<file path="src/rtl/fib_stream_checker_sat_counter.sv">
// Saturating up-counter with synchronous clear.
// Holds at all-ones instead of wrapping.
module sat_counter #(
  parameter int W = 16
) (
  input  logic         clk,
  input  logic         rst,
  input  logic         clr,
  input  logic         inc,
  output logic [W-1:0] cnt
);

  always_ff @(posedge clk or posedge rst) begin
    if (rst) begin
      cnt <= '0;
    end else if (clr) begin
      cnt <= '0;
    end else if (inc && (cnt != '1)) begin
      cnt <= cnt + 1'b1;
    end
  end

endmodule

</file>
<file path="config.mk">
export PLATFORM = ihp-sg13g2
export DESIGN_NAME = sat_counter
export DESIGN_NICKNAME = d
export VERILOG_FILES = /design/src/rtl/fib_stream_checker_sat_counter.sv
export SDC_FILE = /design/constraint.sdc
export NUM_CORES = 1
export LEC_CHECK = 0
export ABC_AREA = 1
export BUFFER_PORTS_ARGS = -buffer_cell sg13g2_buf_2
export CORE_MARGIN = 24
export CORE_UTILIZATION = 40
export DETAILED_ROUTE_END_ITERATION = 6
export SYNTH_ARGS = -nofsm -noshare
export SYNTH_HDL_FRONTEND = slang
export SYNTH_SLANG_ARGS = --single-unit
</file>
<file path="constraint.sdc">
create_clock -name clk -period 2.6 [get_ports clk]
set_input_delay 0.52 -clock clk [delete_from_list [all_inputs] [get_ports clk]]
set_output_delay 0.52 -clock clk [all_outputs]
set_load 0.03 [all_outputs]
</file>
<file path="ihp-sg13g2_excerpts/config.mk">
# Excerpt of ihp-sg13g2/config.mk
# A value set with ?= is a default, which the design's own settings replace.
export DONT_USE_CELLS += \
sg13g2_lgcp_1 \
sg13g2_sighold \
sg13g2_slgcp_1 \
sg13g2_dfrbp_2
export CORE_MARGIN ?= 17.5
export PLACE_DENSITY ?= 0.65
export MIN_ROUTING_LAYER    ?= Metal2
export MAX_ROUTING_LAYER    ?= Metal5
</file>
<file path="ihp-sg13g2_excerpts/tech.lef">
# Excerpt of ihp-sg13g2/lef/sg13g2_tech.lef
LAYER Metal2
  TYPE ROUTING ;
  DIRECTION VERTICAL ;
  PITCH 0.48 ;
  WIDTH 0.20 ;
END Metal2
LAYER Metal3
  TYPE ROUTING ;
  DIRECTION HORIZONTAL ;
  PITCH 0.42 ;
  WIDTH 0.20 ;
END Metal3
LAYER Metal4
  TYPE ROUTING ;
  DIRECTION VERTICAL ;
  PITCH 0.48 ;
  WIDTH 0.20 ;
END Metal4
LAYER Metal5
  TYPE ROUTING ;
  DIRECTION HORIZONTAL ;
  PITCH 0.42 ;
  WIDTH 0.20 ;
END Metal5
# Excerpt of ihp-sg13g2/lef/sg13g2_stdcell.lef
SITE CoreSite
  CLASS CORE ;
  SIZE 0.48 BY 3.78 ;
END CoreSite
</file>
<file path="ihp-sg13g2_excerpts/setRC.tcl">
# Excerpt of ihp-sg13g2/setRC.tcl
# Resistance in kohm and capacitance in pF, per um of wire. Final timing uses extracted values instead.
set_layer_rc -layer Metal2 -resistance 2.53519E-03 -capacitance 1.69121E-04
set_layer_rc -layer Metal3 -resistance 1.54329E-03 -capacitance 1.82832E-04
set_layer_rc -layer Metal4 -resistance 6.31424E-04 -capacitance 1.66454E-04
set_layer_rc -layer Metal5 -resistance 6.84051E-04 -capacitance 8.57431E-05
set_wire_rc -signal -resistance 2.07259E-03 -capacitance 1.73072E-04
set_wire_rc -clock -resistance 2.48603E-03 -capacitance 1.44812E-04
</file>
<file path="ihp-sg13g2_excerpts/cells.lib">
/* An excerpt, not the whole library; the values are those that the flow read. It holds, for a
   selection of cell families, the type with the most instances after synthesis of run 1. It also
   covers part of the worst setup path after layout of run 1. Delay tables are given for some arcs
   of that path, cut to the rows and columns near its slews and loads. Further tables are examples,
   with their first few index points only. Other cells, attributes and tables are omitted. */
/* ihp-sg13g2/lib/sg13g2_stdcell_typ_1p20V_25C.lib */
library (sg13g2_stdcell_typ_1p20V_25C) {
  delay_model : table_lookup;
  capacitive_load_unit (1,pf);
  leakage_power_unit : "1pW";
  time_unit : "1ns";
  voltage_unit : "1V";
  nom_temperature : 25;
  nom_voltage : 1.2;
  operating_conditions (sg13g2_stdcell_typ_1p20V_25C) {
    process : 1;
    temperature : 25;
    voltage : 1.2;
  }
  lu_table_template (TIMING_DELAY_7x7ds1) {
    variable_1 : input_net_transition;
    variable_2 : total_output_net_capacitance;
  }
  power_lut_template (passive_POWER_7x1ds1) {
    variable_1 : input_transition_time;
  }
  cell (sg13g2_buf_1) {
    area : 7.2576;
    pin (X) {
      direction : "output";
      function : "A";
      timing () {
        related_pin : "A";
        timing_sense : positive_unate;
        timing_type : combinational;
        cell_rise (TIMING_DELAY_7x7ds1) {
          index_1 ("0.0186, 0.0966, 0.174, 0.3294");
          index_2 ("0.001, 0.0234, 0.039, 0.0648");
          values ( \
            "0.0497009, 0.115315, 0.158891, 0.230819", \
            "0.0829743, 0.149228, 0.192875, 0.26469", \
            "0.103788, 0.170779, 0.214343, 0.286279", \
            "0.132908, 0.202704, 0.246186, 0.317797" \
          );
        }
      }
    }
    pin (A) {
      direction : "input";
      capacitance : 0.00226339;
      rise_capacitance : 0.00229273;
      fall_capacitance : 0.00223405;
    }
  }
  cell (sg13g2_dfrbpq_1) {
    area : 48.9888;
    cell_leakage_power : 510.516;
    pin (Q) {
      direction : "output";
      function : "IQ";
      timing () {
        related_pin : "CLK";
        timing_sense : non_unate;
        timing_type : rising_edge;
        cell_rise (TIMING_DELAY_7x7ds1) {
          index_1 ("0.0186, 0.0966");
          index_2 ("0.0234, 0.039, 0.0648");
          values ( \
            "0.221556, 0.264872, 0.336742", \
            "0.259702, 0.303134, 0.374646" \
          );
        }
      }
    }
    pin (CLK) {
      direction : "input";
      capacitance : 0.00276968;
      rise_capacitance : 0.00296935;
      fall_capacitance : 0.00253673;
      internal_power () {
        rise_power (passive_POWER_7x1ds1) {
          index_1 ("0.0186, 0.0966");
          values ( \
            "0.0110468, 0.0106605" \
          );
        }
      }
    }
    pin (D) {
      direction : "input";
      capacitance : 0.00141962;
      rise_capacitance : 0.00140953;
      fall_capacitance : 0.00142972;
    }
    pin (RESET_B) {
      direction : "input";
      capacitance : 0.00508666;
      rise_capacitance : 0.00509659;
      fall_capacitance : 0.00507838;
    }
    ff (IQ,IQN) {
      clear : "RESET_B'";
      clocked_on : "CLK";
      next_state : "D";
    }
  }
  cell (sg13g2_nand2_1) {
    area : 7.2576;
    cell_leakage_power : 81.2456;
    pin (Y) {
      direction : "output";
      function : "!(A*B)";
      timing () {
        related_pin : "B";
        timing_sense : negative_unate;
        timing_type : combinational;
        cell_rise (TIMING_DELAY_7x7ds1) {
          index_1 ("0.0186, 0.0966");
          index_2 ("0.001, 0.0234, 0.039");
          values ( \
            "0.0264791, 0.090237, 0.133536", \
            "0.0522366, 0.133473, 0.178013" \
          );
        }
      }
    }
    pin (A) {
      direction : "input";
      capacitance : 0.00288593;
      rise_capacitance : 0.00292764;
      fall_capacitance : 0.00284422;
    }
    pin (B) {
      direction : "input";
      capacitance : 0.00297812;
      rise_capacitance : 0.00309603;
      fall_capacitance : 0.0028602;
    }
  }
  cell (sg13g2_nand2_2) {
    area : 10.8864;
    pin (Y) {
      direction : "output";
      function : "!(A*B)";
      timing () {
        related_pin : "A";
        timing_sense : negative_unate;
        timing_type : combinational;
        cell_rise (TIMING_DELAY_7x7ds1) {
          index_1 ("0.0186, 0.0966, 0.174");
          index_2 ("0.001, 0.0468, 0.078");
          values ( \
            "0.0204448, 0.0866931, 0.130066", \
            "0.0389719, 0.129352, 0.17423", \
            "0.0479238, 0.162963, 0.213153" \
          );
        }
      }
    }
    pin (A) {
      direction : "input";
      capacitance : 0.00559162;
      rise_capacitance : 0.00568422;
      fall_capacitance : 0.00549903;
    }
    pin (B) {
      direction : "input";
      capacitance : 0.00571313;
      rise_capacitance : 0.00595231;
      fall_capacitance : 0.00547395;
    }
  }
  cell (sg13g2_nand3_1) {
    area : 9.072;
    pin (Y) {
      direction : "output";
      function : "!(A*B*C)";
      timing () {
        related_pin : "A";
        timing_sense : negative_unate;
        timing_type : combinational;
        cell_fall (TIMING_DELAY_7x7ds1) {
          index_1 ("0.0966, 0.174");
          index_2 ("0.001, 0.0234");
          values ( \
            "0.0694206, 0.217081", \
            "0.0856332, 0.252329" \
          );
        }
      }
    }
    pin (A) {
      direction : "input";
      capacitance : 0.00287977;
      rise_capacitance : 0.00291574;
      fall_capacitance : 0.0028438;
    }
    pin (B) {
      direction : "input";
      capacitance : 0.00300949;
      rise_capacitance : 0.00311491;
      fall_capacitance : 0.00290407;
    }
    pin (C) {
      direction : "input";
      capacitance : 0.00297917;
      rise_capacitance : 0.00310025;
      fall_capacitance : 0.00285809;
    }
  }
  cell (sg13g2_nand4_1) {
    area : 10.8864;
    pin (Y) {
      direction : "output";
      function : "!(A*B*C*D)";
      timing () {
        related_pin : "A";
        timing_sense : negative_unate;
        timing_type : combinational;
        cell_fall (TIMING_DELAY_7x7ds1) {
          index_1 ("0.0186, 0.0966, 0.174, 0.3294");
          index_2 ("0.001, 0.0234, 0.039");
          values ( \
            "0.0571422, 0.23621, 0.358715", \
            "0.0832838, 0.269501, 0.392465", \
            "0.101703, 0.302745, 0.426483", \
            "0.128065, 0.362824, 0.492718" \
          );
        }
      }
    }
    pin (A) {
      direction : "input";
      capacitance : 0.00287103;
      rise_capacitance : 0.00290247;
      fall_capacitance : 0.00283958;
    }
    pin (B) {
      direction : "input";
      capacitance : 0.00301034;
      rise_capacitance : 0.00310698;
      fall_capacitance : 0.00291369;
    }
    pin (C) {
      direction : "input";
      capacitance : 0.00302907;
      rise_capacitance : 0.00313842;
      fall_capacitance : 0.00291972;
    }
    pin (D) {
      direction : "input";
      capacitance : 0.00299934;
      rise_capacitance : 0.00312127;
      fall_capacitance : 0.00287742;
    }
  }
  cell (sg13g2_nor2_1) {
    area : 7.2576;
    cell_leakage_power : 82.9235;
    pin (Y) {
      direction : "output";
      function : "!(A+B)";
    }
    pin (A) {
      direction : "input";
      capacitance : 0.00304068;
      rise_capacitance : 0.00301218;
      fall_capacitance : 0.00306918;
    }
    pin (B) {
      direction : "input";
      capacitance : 0.00291906;
      rise_capacitance : 0.00299277;
      fall_capacitance : 0.00284534;
    }
  }
  cell (sg13g2_nor3_2) {
    area : 16.3296;
    pin (Y) {
      direction : "output";
      function : "!(A+B+C)";
      timing () {
        related_pin : "C";
        timing_sense : negative_unate;
        timing_type : combinational;
        cell_rise (TIMING_DELAY_7x7ds1) {
          index_1 ("0.0186, 0.0966, 0.174, 0.3294");
          index_2 ("0.001, 0.0468");
          values ( \
            "0.0462979, 0.253526", \
            "0.0695274, 0.282839", \
            "0.0837911, 0.313448", \
            "0.103388, 0.372808" \
          );
        }
      }
    }
    pin (A) {
      direction : "input";
      capacitance : 0.00575969;
      rise_capacitance : 0.00569391;
      fall_capacitance : 0.00582547;
    }
    pin (B) {
      direction : "input";
      capacitance : 0.0057518;
      rise_capacitance : 0.00575015;
      fall_capacitance : 0.00575344;
    }
    pin (C) {
      direction : "input";
      capacitance : 0.00557185;
      rise_capacitance : 0.00574315;
      fall_capacitance : 0.00540054;
    }
  }
}
</file>
# Word level (Yosys, flattened, before mapping)
# Cells that the tools add are included.
[totals] register_bits=16 in_bits=4
[classes] addsub=1 n_eq_ne=1 n_mux=2 n_reduce_logical=2
[ops] cell="$mux W16" count=2
[ops] cell="$add A16 B1 Y16 const B" count=1
[ops] cell="$ne A16 B16 Y1 const B" count=1
[ops] cell="$reduce_bool A2 Y1" count=1
[ops] cell="$logic_and A1 B1 Y1" count=1

# Depth between registers and ports, before layout
# Gate-level depths: netlist of run 1.
[depth] ltp_word=4 mapped_depth=12 ltp_nobuf=12

# Worst setup path after synthesis of run 1
# OpenSTA, ideal clock, no wires.
[synth_path] kind="flip-flop to flip-flop" startpoint="register cnt[0]" endpoint="register cnt[14]" setup_ns=0.119 arrival_time_ns=1.588 t_required_ns=2.481 path_slack_ns=0.893 stages_incl_launch_ff=13 path_buffers=1 period_less_slack_ns=1.707 path_cell_list="dfrbpq_1 nand2_2 nor3_2 nand4_1 nor3_2 nand4_1 nor3_2 nand3_1 nand2_2 nand2_2 buf_4 nand2_1 nand2_1"
[synth_between] elab_chain_len=3 word_cells_on_any_way=6 classes_between="add/sub (1); eq/ne (1); mux (2); reduce/logical (2)"
[synth_lines] element="start, declared" line="10" text="output logic [W-1:0] cnt"
[synth_lines] element="start signal, assigned" line="19" text="cnt <= cnt + 1'b1;"
[synth_lines] element="$add A16 B1 Y16 or $ne A16 B16 Y1 (tied branches)" line="19, 18"
[synth_lines] element="$mux W16 or $logic_and A1 B1 Y1 (tied branches)" line="18" text="end else if (inc && (cnt != '1)) begin"
[synth_lines] element="$mux W16 or $reduce_bool A2 Y1 (tied branches)"
# Parallel ways exist; a longest one is shown, timed or not. The select of a mux whose other input is x is not followed.
# A chain may end at the register's enable or synchronous reset.

# Final worst setup path of run 1
[layout_path] startpoint="register cnt[0]" endpoint="register cnt[5]"
# The elaborated chain is that of the path after synthesis.

# Cells and area after synthesis of run 1, for the excerpt's cell types
[synth_cell_usage] lib_cell="nand2_1" count=33 area_um2=239.5
[synth_cell_usage] lib_cell="dfrbpq_1" count=16 area_um2=783.8
[synth_cell_usage] lib_cell="nand3_1" count=16 area_um2=145.2
[synth_cell_usage] lib_cell="nor2_1" count=16 area_um2=116.1
[synth_cell_usage] lib_cell="nor3_2" count=3 area_um2=49.0
[synth_cell_usage] lib_cell="nand2_2" count=3 area_um2=32.7
[synth_cell_usage] lib_cell="nand4_1" count=3 area_um2=32.7
[synth_cell_usage] lib_cell="buf_1" count=2 area_um2=14.5
[synth_cell_usage] lib_cell="other types (8)" count=36 area_um2=275.8
[synth_cell_usage] lib_cell="all cells" count=128 area_um2=1689.2

# Worst setup path after layout of run 1, arc by arc
# With extracted wires. A load is pins plus wire; the timer also models wire resistance, so a delay can differ from the table's value at that load.
[layout_path_start] kind="flip-flop to flip-flop" launch_clk_at_ns=0.1863
[layout_path_arcs] lib_cell="dfrbpq_1" pins="CLK -> Q" edges="rise -> rise" wire_delay_in_ns=0.0000 in_slew_ns=0.0488 output_load_pF=0.0284 cell_delay_ns=0.2500 t_out_ns=0.4362
[layout_path_arcs] lib_cell="nand2_2" pins="A -> Y" edges="rise -> fall" wire_delay_in_ns=0.0001 in_slew_ns=0.1206 output_load_pF=0.0185 cell_delay_ns=0.1013 t_out_ns=0.5376
[layout_path_arcs] lib_cell="nor3_2" pins="C -> Y" edges="fall -> rise" wire_delay_in_ns=0.0004 in_slew_ns=0.0800 output_load_pF=0.0158 cell_delay_ns=0.1328 t_out_ns=0.6708
[layout_path_arcs] lib_cell="nand4_1" pins="A -> Y" edges="rise -> fall" wire_delay_in_ns=0.0001 in_slew_ns=0.1352 output_load_pF=0.0136 cell_delay_ns=0.2013 t_out_ns=0.8723
[layout_path_arcs] lib_cell="nor3_2" pins="C -> Y" edges="fall -> rise" wire_delay_in_ns=0.0001 in_slew_ns=0.1879 output_load_pF=0.0146 cell_delay_ns=0.1547 t_out_ns=1.0271
[layout_path_arcs] lib_cell="nand4_1" pins="A -> Y" edges="rise -> fall" wire_delay_in_ns=0.0001 in_slew_ns=0.1423 output_load_pF=0.0177 cell_delay_ns=0.2391 t_out_ns=1.2663
[layout_path_arcs] lib_cell="nor3_2" pins="C -> Y" edges="fall -> rise" wire_delay_in_ns=0.0002 in_slew_ns=0.2300 output_load_pF=0.0117 cell_delay_ns=0.1477 t_out_ns=1.4142
[layout_path_arcs] lib_cell="nand3_1" pins="A -> Y" edges="rise -> fall" wire_delay_in_ns=0.0001 in_slew_ns=0.1323 output_load_pF=0.0099 cell_delay_ns=0.1389 t_out_ns=1.5531
[layout_path_arcs] lib_cell="nand2_2" pins="A -> Y" edges="fall -> rise" wire_delay_in_ns=0.0001 in_slew_ns=0.1161 output_load_pF=0.0092 cell_delay_ns=0.0584 t_out_ns=1.6116
[layout_path_arcs] lib_cell="buf_1" pins="A -> X" edges="rise -> rise" wire_delay_in_ns=0.0000 in_slew_ns=0.0454 output_load_pF=0.0319 cell_delay_ns=0.1504 t_out_ns=1.7621
[layout_path_arcs] lib_cell="buf_1" pins="A -> X" edges="rise -> rise" wire_delay_in_ns=0.0001 in_slew_ns=0.1354 output_load_pF=0.0366 cell_delay_ns=0.1967 t_out_ns=1.9589
[layout_path_arcs] lib_cell="nand3_1" pins="A -> Y" edges="rise -> fall" wire_delay_in_ns=0.0002 in_slew_ns=0.1547 output_load_pF=0.0048 cell_delay_ns=0.1091 t_out_ns=2.0682
[layout_path_arcs] lib_cell="nand2_1" pins="B -> Y" edges="fall -> rise" wire_delay_in_ns=0.0000 in_slew_ns=0.0838 output_load_pF=0.0027 cell_delay_ns=0.0539 t_out_ns=2.1222
[layout_capture] arrival_time_ns=2.1222 t_required_ns=2.6708 path_slack_ns=0.5486

==> qor.yml, run 1 <==
vdd_drop_max_mv: 1.554
grt_max_degree: 9
antenna_cells: 0
grt_first_pass_wirelength_um: 5104
grt_use_metal3: 0.06068
max_freq_mhz: 487.5
grt_busiest_layer: "Metal2"
finalSetupViolCount: 0
cts_buffers: 5
ys_seq_area_frac: 0.4640
maxCapViolCount: 0
startpoint: "cnt[0]$_DFFE_PP0P_"
hold_violations: 0
rr_endpoint: "cnt[5]$_DFFE_PP0P_"
cp.arrival_ps: 2120
max_stage_delay_ps: 250
yosys_warnings: 1
largest_register_ff_count: 16
slowest_stage: "dfrbpq_1"
critPathLaunchType: "flop"
ys.flop_type: "dfrbpq_1"
multiInputGateArea_sq_um: 780.2
grt.metal4_usage: 0
syn_inst: 128
synth_top_area_frac: 0.4640
cts_buffer_depth: 2
reg2reg_from: "cnt[0]$_DFFE_PP0P_"
path_class: "reg2reg"
hold_slack_ps: 305.0
grt_pass1_vias: 859
p_leak_nw: 128.8
reg_top3: "cnt (16)"
drtPass1Iterations: 4
cts_setup_buffers: 0
yosys-top-cells-count: "33 x nand2_1, 16 x dfrbpq_1, 16 x inv_1, 16 x nand3_1, 16 x nor2_1"
ff_latch_area_sq_um: 783.8
synth_nets: 132
avgSynthCellArea_sq_um: 13.20
htree_levels: 2
post_drt_wl_per_cell_um: 20.02
gp_congestion: 0.5038
routed_wl_um: 3143
grtUsagemetal2: 0.09551
syn2layout_area_growth_pct: 14.50
io_pins: 20
tritoncts: "built"
layoutNonFillerInstCount: 157
coreArea_sq_um: 3919
die_area_sq_um: 12770
cp_num_cells: 12
place_hpwl_um: 2522
path_cells: "nand2_2, nor3_2, nand4_1, nor3_2, nand4_1, nor3_2, nand3_1, nand2_2, buf_1, buf_1, nand3_1, nand2_1"
period_minus_slack_ps: 2051
skew_ps: 3.447
port_buffers: 19
synthMostInstantiatedCell: "nand2_1"
synth_cell_types: 16
grt_usage: 0.03808
outcome: "finished, final reports clean"
hp-class: "reg2reg"
drive_above_1_share: 0.1911
critical_path.top_delay_family: "simple AND/OR/NAND/NOR gates"
root_buffer: "buf_2"
p_per_area_nw_per_um2: 236.6
tns_ps: 0
drv_slew: 0
regMostFlops: "cnt"
worst_ep_required_time_ps: 2670
tightest_slew_ps: 230.0
reg2regPathDepth: 12
antenna_found_initial: 0
clk_pin_slew_worst_paths_ps: 50
slew_headroom: 0.9083
fp.dieW_um: 113.0
synth_area_leaders: "dfrbpq_1 46%, nand2_1 14%, nand3_1 8.6%"
cp-end-kind: "flop"
ant_nets: 0
clkSinkCount: 16
synth.largest_area_cell: "dfrbpq_1"
clk_latency_ps: 190
via_count: 878
crit_buf_inv: 2
syn_area_sq_um: 1689
rsz0062_at_grt: "false"
ys_seq_elements: 16
tap_cells: 0
overflow: 0
r2r_setup_slack_ps: 550
drt-initial-drc-count: 49
cp-endpoint: "cnt[5]$_DFFE_PP0P_"
nNetsFinal: 163
rows: 16
die_height_um: 113.0
period_share: 0.7890
cp_common_cell: "nor3_2"
fanout_violations: 0
vias_per_cell: 5.592
drc_errors: 0
num-fill-cells: 244
start_util: 0.4310
postCtsResizedCells: 0
placedCellCount: 152
hold_buffers: 0
p_total_w: 0.0004575
cp_max_fo: 8
## cells in the final DEF (no fill, tap or decap), types with 2 or more instances in the layout
cell	netlist	final
nand2_1	33	33
buf_2	1	24
inv_1	16	16
nand3_1	16	16
nor2_1	16	16
dfrbpq_1	16	16
nor3_1	13	13
buf_1	2	9
nand2_2	3	3
nor3_2	3	3
nand4_1	3	3
a21oi_1	2	2
## worst min-delay path by stage
stage | startpoint | endpoint | slack [ps] | depth (start not counted)
after global placement | cnt[15]$_DFFE_PP0P_ | cnt[15]$_DFFE_PP0P_ | 290 | 2
after CTS | cnt[15]$_DFFE_PP0P_ | cnt[15]$_DFFE_PP0P_ | 310 | 2
after global routing | cnt[15]$_DFFE_PP0P_ | cnt[15]$_DFFE_PP0P_ | 340 | 2
after floorplan | cnt[15]$_DFFE_PP0P_ | cnt[15]$_DFFE_PP0P_ | 360 | 2
after detailed placement | cnt[15]$_DFFE_PP0P_ | cnt[15]$_DFFE_PP0P_ | 290 | 2
final | cnt[15]$_DFFE_PP0P_ | cnt[15]$_DFFE_PP0P_ | 300 | 2
## layout make-up
type / count / area share
timing repair buffer: 28 / 0.1229
clock buffer: 5 / 0.02345
multi-input combinational: 92 / 0.4034
inverter: 16 / 0.04503
sequential: 16 / 0.4053
## where the power goes
part	internal, W	switching [W]	total (W)
clock	0.0000380	0.0000529	0.0000910
sequential	0.000336	0.00000311	0.000339
combinational	0.00000793	0.0000195	0.0000274
## logic make-up after synthesis
logic type / synth area share
AOI/OAI and AO/OA: 0.01611
buffers and inverters: 0.07411
DFF: 0.4640
and+or+nand+nor: 0.4458
## metal layers
layer | share of wire | vias to the layer above | wire (um)
Metal1 | - | 484 | -
Metal2 | 0.54 | 382 | 1712
Metal3 | 0.45 | 12 | 1412
Metal4 | 0.0057 | 0 | 18
Metal5 | 0 | - | 0
## tightest hold or removal path: stages (launching register included)
cell      delay (ps)
dfrbpq_1         190
a21oi_1           50
nor2_1            30
## per-stage QoR
| stage | area, sq um | utilization | setup slack (ps) |
|---|---|---|---|
| 2_1_floorplan | 1689 | - | 893.0 |
| 3_3_place_gp | 1889 | 0.4819 | 669.9 |
| 3_5_place_dp | 1889 | 0.4819 | 554.9 |
| 4_1_cts | 1934 | 0.4935 | 528.6 |
| 5_1_grt | 1934 | 0.4935 | 266.0 |
| 6_report | 1934 | 0.4935 | 548.6 |
Note: power is estimated with default switching activity, not from simulation.
==> inputs of run 2 (changes only) <==
- ABC_AREA: 1 -> 0
- clock period: 2.6 -> 1.93 ns (I/O delays scaled with it)
==> qor.yml, run 2 <==
outcome: "finished, final reports clean"
min_from: "cnt[15]$_DFFE_PP0P_"
synthMostInstantiatedCell: "dfrbpq_1"
holdPathStages: 2
period_minus_slack_ps: 1281
die_height_um: 110.5
reg2regPathDepth: 4
drc_errors: 0
period_share: 0.6640
num-fill-cells: 210
root_buffer: "buf_2"
syn2layout_area_growth_pct: 14.40
r2r_setup_slack_ps: 650
yosys_warnings: 1
vias_per_cell: 6.590
drive_above_1_share: 0.2213
critPathLaunchType: "flop"
port_buffers: 19
nNetsFinal: 128
final_cell_mix: "24 x buf_2, 16 x dfrbpq_1, 15 x nor3_1, 12 x a21oi_1, 10 x nor2_1"
design_area_sq_um: 1787
ys_seq_elements: 16
cp.arrival_ps: 1330
cp-end-kind: "flop"
rsz0062_at_grt: "false"
grt_pass1_vias: 780
cts_buffer_depth: 2
slowest_stage: "nand4_1"
rr_endpoint: "cnt[3]$_DFFE_PP0P_"
hold_buffers: 0
vdd_drop_max_mv: 1.455
cp_max_fo: 8
grt_usage: 0.03570
antenna_found_initial: 0
synth_nets: 101
holdPathEnd: "cnt[15]$_DFFE_PP0P_"
routed_wl_um: 2948
avgSynthCellArea_sq_um: 16.11
synth.largest_area_cell: "dfrbpq_1"
clk_latency_ps: 180
fp.dieW_um: 110.5
regMostFlops: "cnt"
gp_congestion: 0.4956
setup_ws_ps: 648.5
path_class: "reg2reg"
reg2reg_from: "cnt[12]$_DFFE_PP0P_"
synth_cell_types: 18
p_leak_nw: 114.1
p_per_area_nw_per_um2: 333.7
reg_top3: "cnt (16)"
skew_ps: 4.240
syn_area_sq_um: 1562
hp-class: "reg2reg"
maxCapViolCount: 0
tightest_slew_ps: 317.4
cts_setup_buffers: 0
coreArea_sq_um: 3538
postCtsResizedCells: 0
rows: 15
via_count: 804
tap_cells: 0
clkSinkCount: 16
clk_pin_slew_worst_paths_ps: 50
syn_inst: 97
max_freq_mhz: 780.3
worst_ep_required_time_ps: 1980
place_hpwl_um: 2312
fanout_violations: 0
start_util: 0.4415
p_total_w: 0.0005963
path_cells: "nand4_1, nor4_2, a21oi_1, nor3_1"
hold_violations: 0
post_drt_wl_per_cell_um: 24.16
grt_first_pass_wirelength_um: 4816
drt-initial-drc-count: 70
max_stage_delay_ps: 320
ys_seq_area_frac: 0.5017
yosys-top-cells-count: "16 x dfrbpq_1, 15 x nor3_1, 12 x a21oi_1"
antenna_cells: 0
hold_slack_ps: 325.2
synth_area_leaders: "dfrbpq_1 50%, nor3_1 8.7%, a21oi_1 7.0%"
place_ws_ps: 545.6
io_pins: 20
cts_buffers: 5
postPlaceCellArea_sq_um: 1742
slew_headroom: 0.8734
layout_commonest_cell: "buf_2"
drv_slew: 0
htree_levels: 2
finalSetupViolCount: 0
tns_ps: 0
tritoncts: "built"
largest_register_ff_count: 16
ant_nets: 0
drtPass1Iterations: 4
synth_top_area_frac: 0.5017
overflow: 0
grt_max_degree: 9
ys.flop_type: "dfrbpq_1"
die_area_sq_um: 12210
## run 2: metal layers
layer | vias to the layer above | routed length [um] | global-route usage
Metal5 | - | 0 | 0
Metal4 | 0 | 65 | 0
Metal3 | 15 | 1307 | 0.05624
Metal2 | 374 | 1575 | 0.09052
Metal1 | 415 | - | -
## run 2: final cells by class
cell class	instances	area, sq um	area share
clock buffer	5	45.36	0.02538
inverter	7	38.10	0.02132
multi-input combinational	71	718.5	0.4020
sequential	16	783.8	0.4386
timing repair buffer	23	201.4	0.1127
## run 2: worst max-delay path by stage
stage | start | to | slack [ps]
3_5_place_dp | inc | cnt[14]$_DFFE_PP0P_ | 550
4_1_cts | cnt[12]$_DFFE_PP0P_ | cnt[3]$_DFFE_PP0P_ | 640
6_report | cnt[12]$_DFFE_PP0P_ | cnt[3]$_DFFE_PP0P_ | 650
5_1_grt | cnt[12]$_DFFE_PP0P_ | cnt[3]$_DFFE_PP0P_ | 500
2_1_floorplan | inc | cnt[9]$_DFFE_PP0P_ | 730
3_3_place_gp | inc | cnt[14]$_DFFE_PP0P_ | 580
## run 2: worst max-delay path, delay by kind of cell (launching register included)
kind / cells / cell delay, ps
AO/OA/AOI/OAI: 1 / 130
AND/OR/NAND/NOR: 3 / 760
flip-flops: 1 / 270
## run 2: kinds of logic (layout without fill, tap and decap cells)
family | Yosys count | after routing | synth area share
buffers and inverters | 10 | 35 | 0.03833
multiplexers | 3 | 3 | 0.03484
flip-flops | 16 | 16 | 0.5017
AO/OA/AOI/OAI | 15 | 15 | 0.09059
AND/OR/NAND/NOR | 53 | 53 | 0.3345
## run 2: report_power, final
group	internal [W]	switching (W)	total, W
logic	0.00000625	0.0000146	0.0000208
registers	0.000450	0.00000329	0.000453
clock network	0.0000512	0.0000711	0.000122
total	0.000507	0.0000889	0.000596
## run 2: through the flow
stage	utilization	std cells
2_1_floorplan	-	97
3_3_place_gp	0.4923	117
3_5_place_dp	0.4923	117
4_1_cts	0.5051	122
5_1_grt	0.5051	122
6_report	0.5051	122
==> inputs of run 3 (changes only) <==
- clock period: 1.93 -> 1.2 ns (I/O delays scaled with it)
==> qor.yml, run 3 (synthesized netlist as in run 2, its figures left out) <==
outcome: "finished, final reports clean"
fanout_violations: 0
p_per_area_nw_per_um2: 488.7
io_pins: 20
final_util: 0.5528
root_buffer: "buf_2"
hold_buffers: 0
max_freq_mhz: 879.1
regMostFlops: "cnt"
fp.dieW_um: 110.5
via_count: 857
hold_violations: 0
nNetsFinal: 149
internal-power_w: 0.0008186
p_clk_frac: 0.197
r2r_setup_slack_ps: 60
p_comb_frac: 0.042
maxCapViolCount: 0
overflow: 0
cts_buffer_depth: 2
path_class: "reg2reg"
die_height_um: 110.5
drt-initial-drc-count: 39
drive_above_1_share: 0.2098
final_cell_mix: "24 x buf_2, 24 x buf_1, 15 x dfrbpq_1, 14 x nor3_1, 12 x a21oi_1"
cp.arrival_ps: 1190
grt_pass1_vias: 786
path_cells: "nand4_1, nor4_2, buf_1, nand4_1, a21oi_1"
placedCellCount: 133
holdPathStages: 2
die_area_sq_um: 12210
rr_endpoint: "cnt[15]$_DFFE_PP0P_"
postPlaceCellArea_sq_um: 1858
reg_top3: "cnt (16)"
gp_congestion: 0.4956
num-fill-cells: 210
skew_ps: 4.211
critPathLaunchType: "flop"
reg2regPathDepth: 5
start_util: 0.4415
cp_num_cells: 5
drv_slew: 0
period_share: 0.9479
critical_path.top_delay_family: "simple AND/OR/NAND/NOR gates"
grt_max_degree: 9
reg2reg_from: "cnt[1]$_DFFE_PP0P_"
p_leak_nw: 105.3
cts_buffers: 5
vias_per_cell: 5.993
worst_ep_required_time_ps: 1250
grt_first_pass_wirelength_um: 4939
tightest_slew_ps: 245.0
rows: 15
coreArea_sq_um: 3538
port_buffers: 19
hold_slack_ps: 243.5
finalSetupViolCount: 0
clkSinkCount: 16
crit_buf_inv: 1
drc_errors: 0
cp_common_cell: "nand4_1"
ant_nets: 0
hp-class: "in2reg"
switchingPower_w: 0.0001372
htree_levels: 2
design_area_sq_um: 1956
p_total_w: 0.0009559
slowest_stage: "nor4_2"
switching_share: 0.1435
tritoncts: "built"
clk_pin_slew_worst_paths_ps: 50
syn2layout_area_growth_pct: 25.20
cp-end-kind: "flop"
clk_latency_ps: 170
min_from: "clr"
slew_headroom: 0.9023
vdd_drop_max_mv: 3.980
cp-endpoint: "cnt[15]$_DFFE_PP0P_"
tap_cells: 0
place_hpwl_um: 2554
grt_usage: 0.03729
cp_max_fo: 4
seqPwrFrac: 0.761
max_stage_delay_ps: 240
period_minus_slack_ps: 1137
largest_register_ff_count: 16
layoutNonFillerInstCount: 143
post_drt_wl_per_cell_um: 22.60
antenna_found_initial: 0
routed_wl_um: 3232
drtPass1Iterations: 4
startpoint: "cnt[1]$_DFFE_PP0P_"
antenna_cells: 0
-- run 3: cell types whose count changed in the layout (fill, tap and decap cells not counted) --
cell,change
buf_1,+20
buf_4,+1
dfrbpq_1,-1
dfrbpq_2,+1
nor3_1,-1
nor3_2,+1
-- run 3: how the worst min path moves through the flow --
stage                          end  slack [ps]
2_1_floorplan   cnt[0]$_DFFE_PP0P_         350
3_3_place_gp   cnt[11]$_DFFE_PP0P_         310
3_5_place_dp   cnt[15]$_DFFE_PP0P_         320
4_1_cts         cnt[6]$_DFFE_PP0P_         240
5_1_grt         cnt[6]$_DFFE_PP0P_         240
6_report        cnt[6]$_DFFE_PP0P_         240
-- run 3: cell type report --
class	instances	area (sq um)	share of cell area
clock buffers	5	45.36	0.02319
repair buffers	44	361.1	0.1846
inverters	7	38.10	0.01948
flip-flops and latches	16	785.6	0.4017
multi-input cells	71	725.8	0.3711
-- run 3: repair_timing --
item	CTS	global route
setup buffers	1	4
resized for setup	0	2
pin swaps	1	3
hold endpoints to repair	0	0
setup endpoints to repair	1	4
-- run 3: per-layer routing --
metal	track usage	wire length (um)
Metal2	0.09630	1729
Metal3	0.05742	1378
Metal4	0	124
Metal5	0	0
-- run 3: power by group through the flow --
stage	combinational, W	sequential [W]	clock, W
floorplan	0.0000151	0.000743	0
global placement	0.0000386	0.000737	0
detailed placement	0.0000400	0.000737	0
CTS	0.0000402	0.000726	0.000194
global route	0.0000447	0.000727	0.000213
finish	0.0000400	0.000727	0.000189
-- run 3: stage by stage --
| step | setup TNS [ps] | setup slack (ps) |
|---|---|---|
| detailed placement | -32.95 | -32.95 |
| global route | -17.49 | -17.49 |
| global placement | 0 | 57.98 |
| floorplan | 0 | 29.75 |
| finish | 0 | 62.50 |
| CTS | 0 | 24.73 |
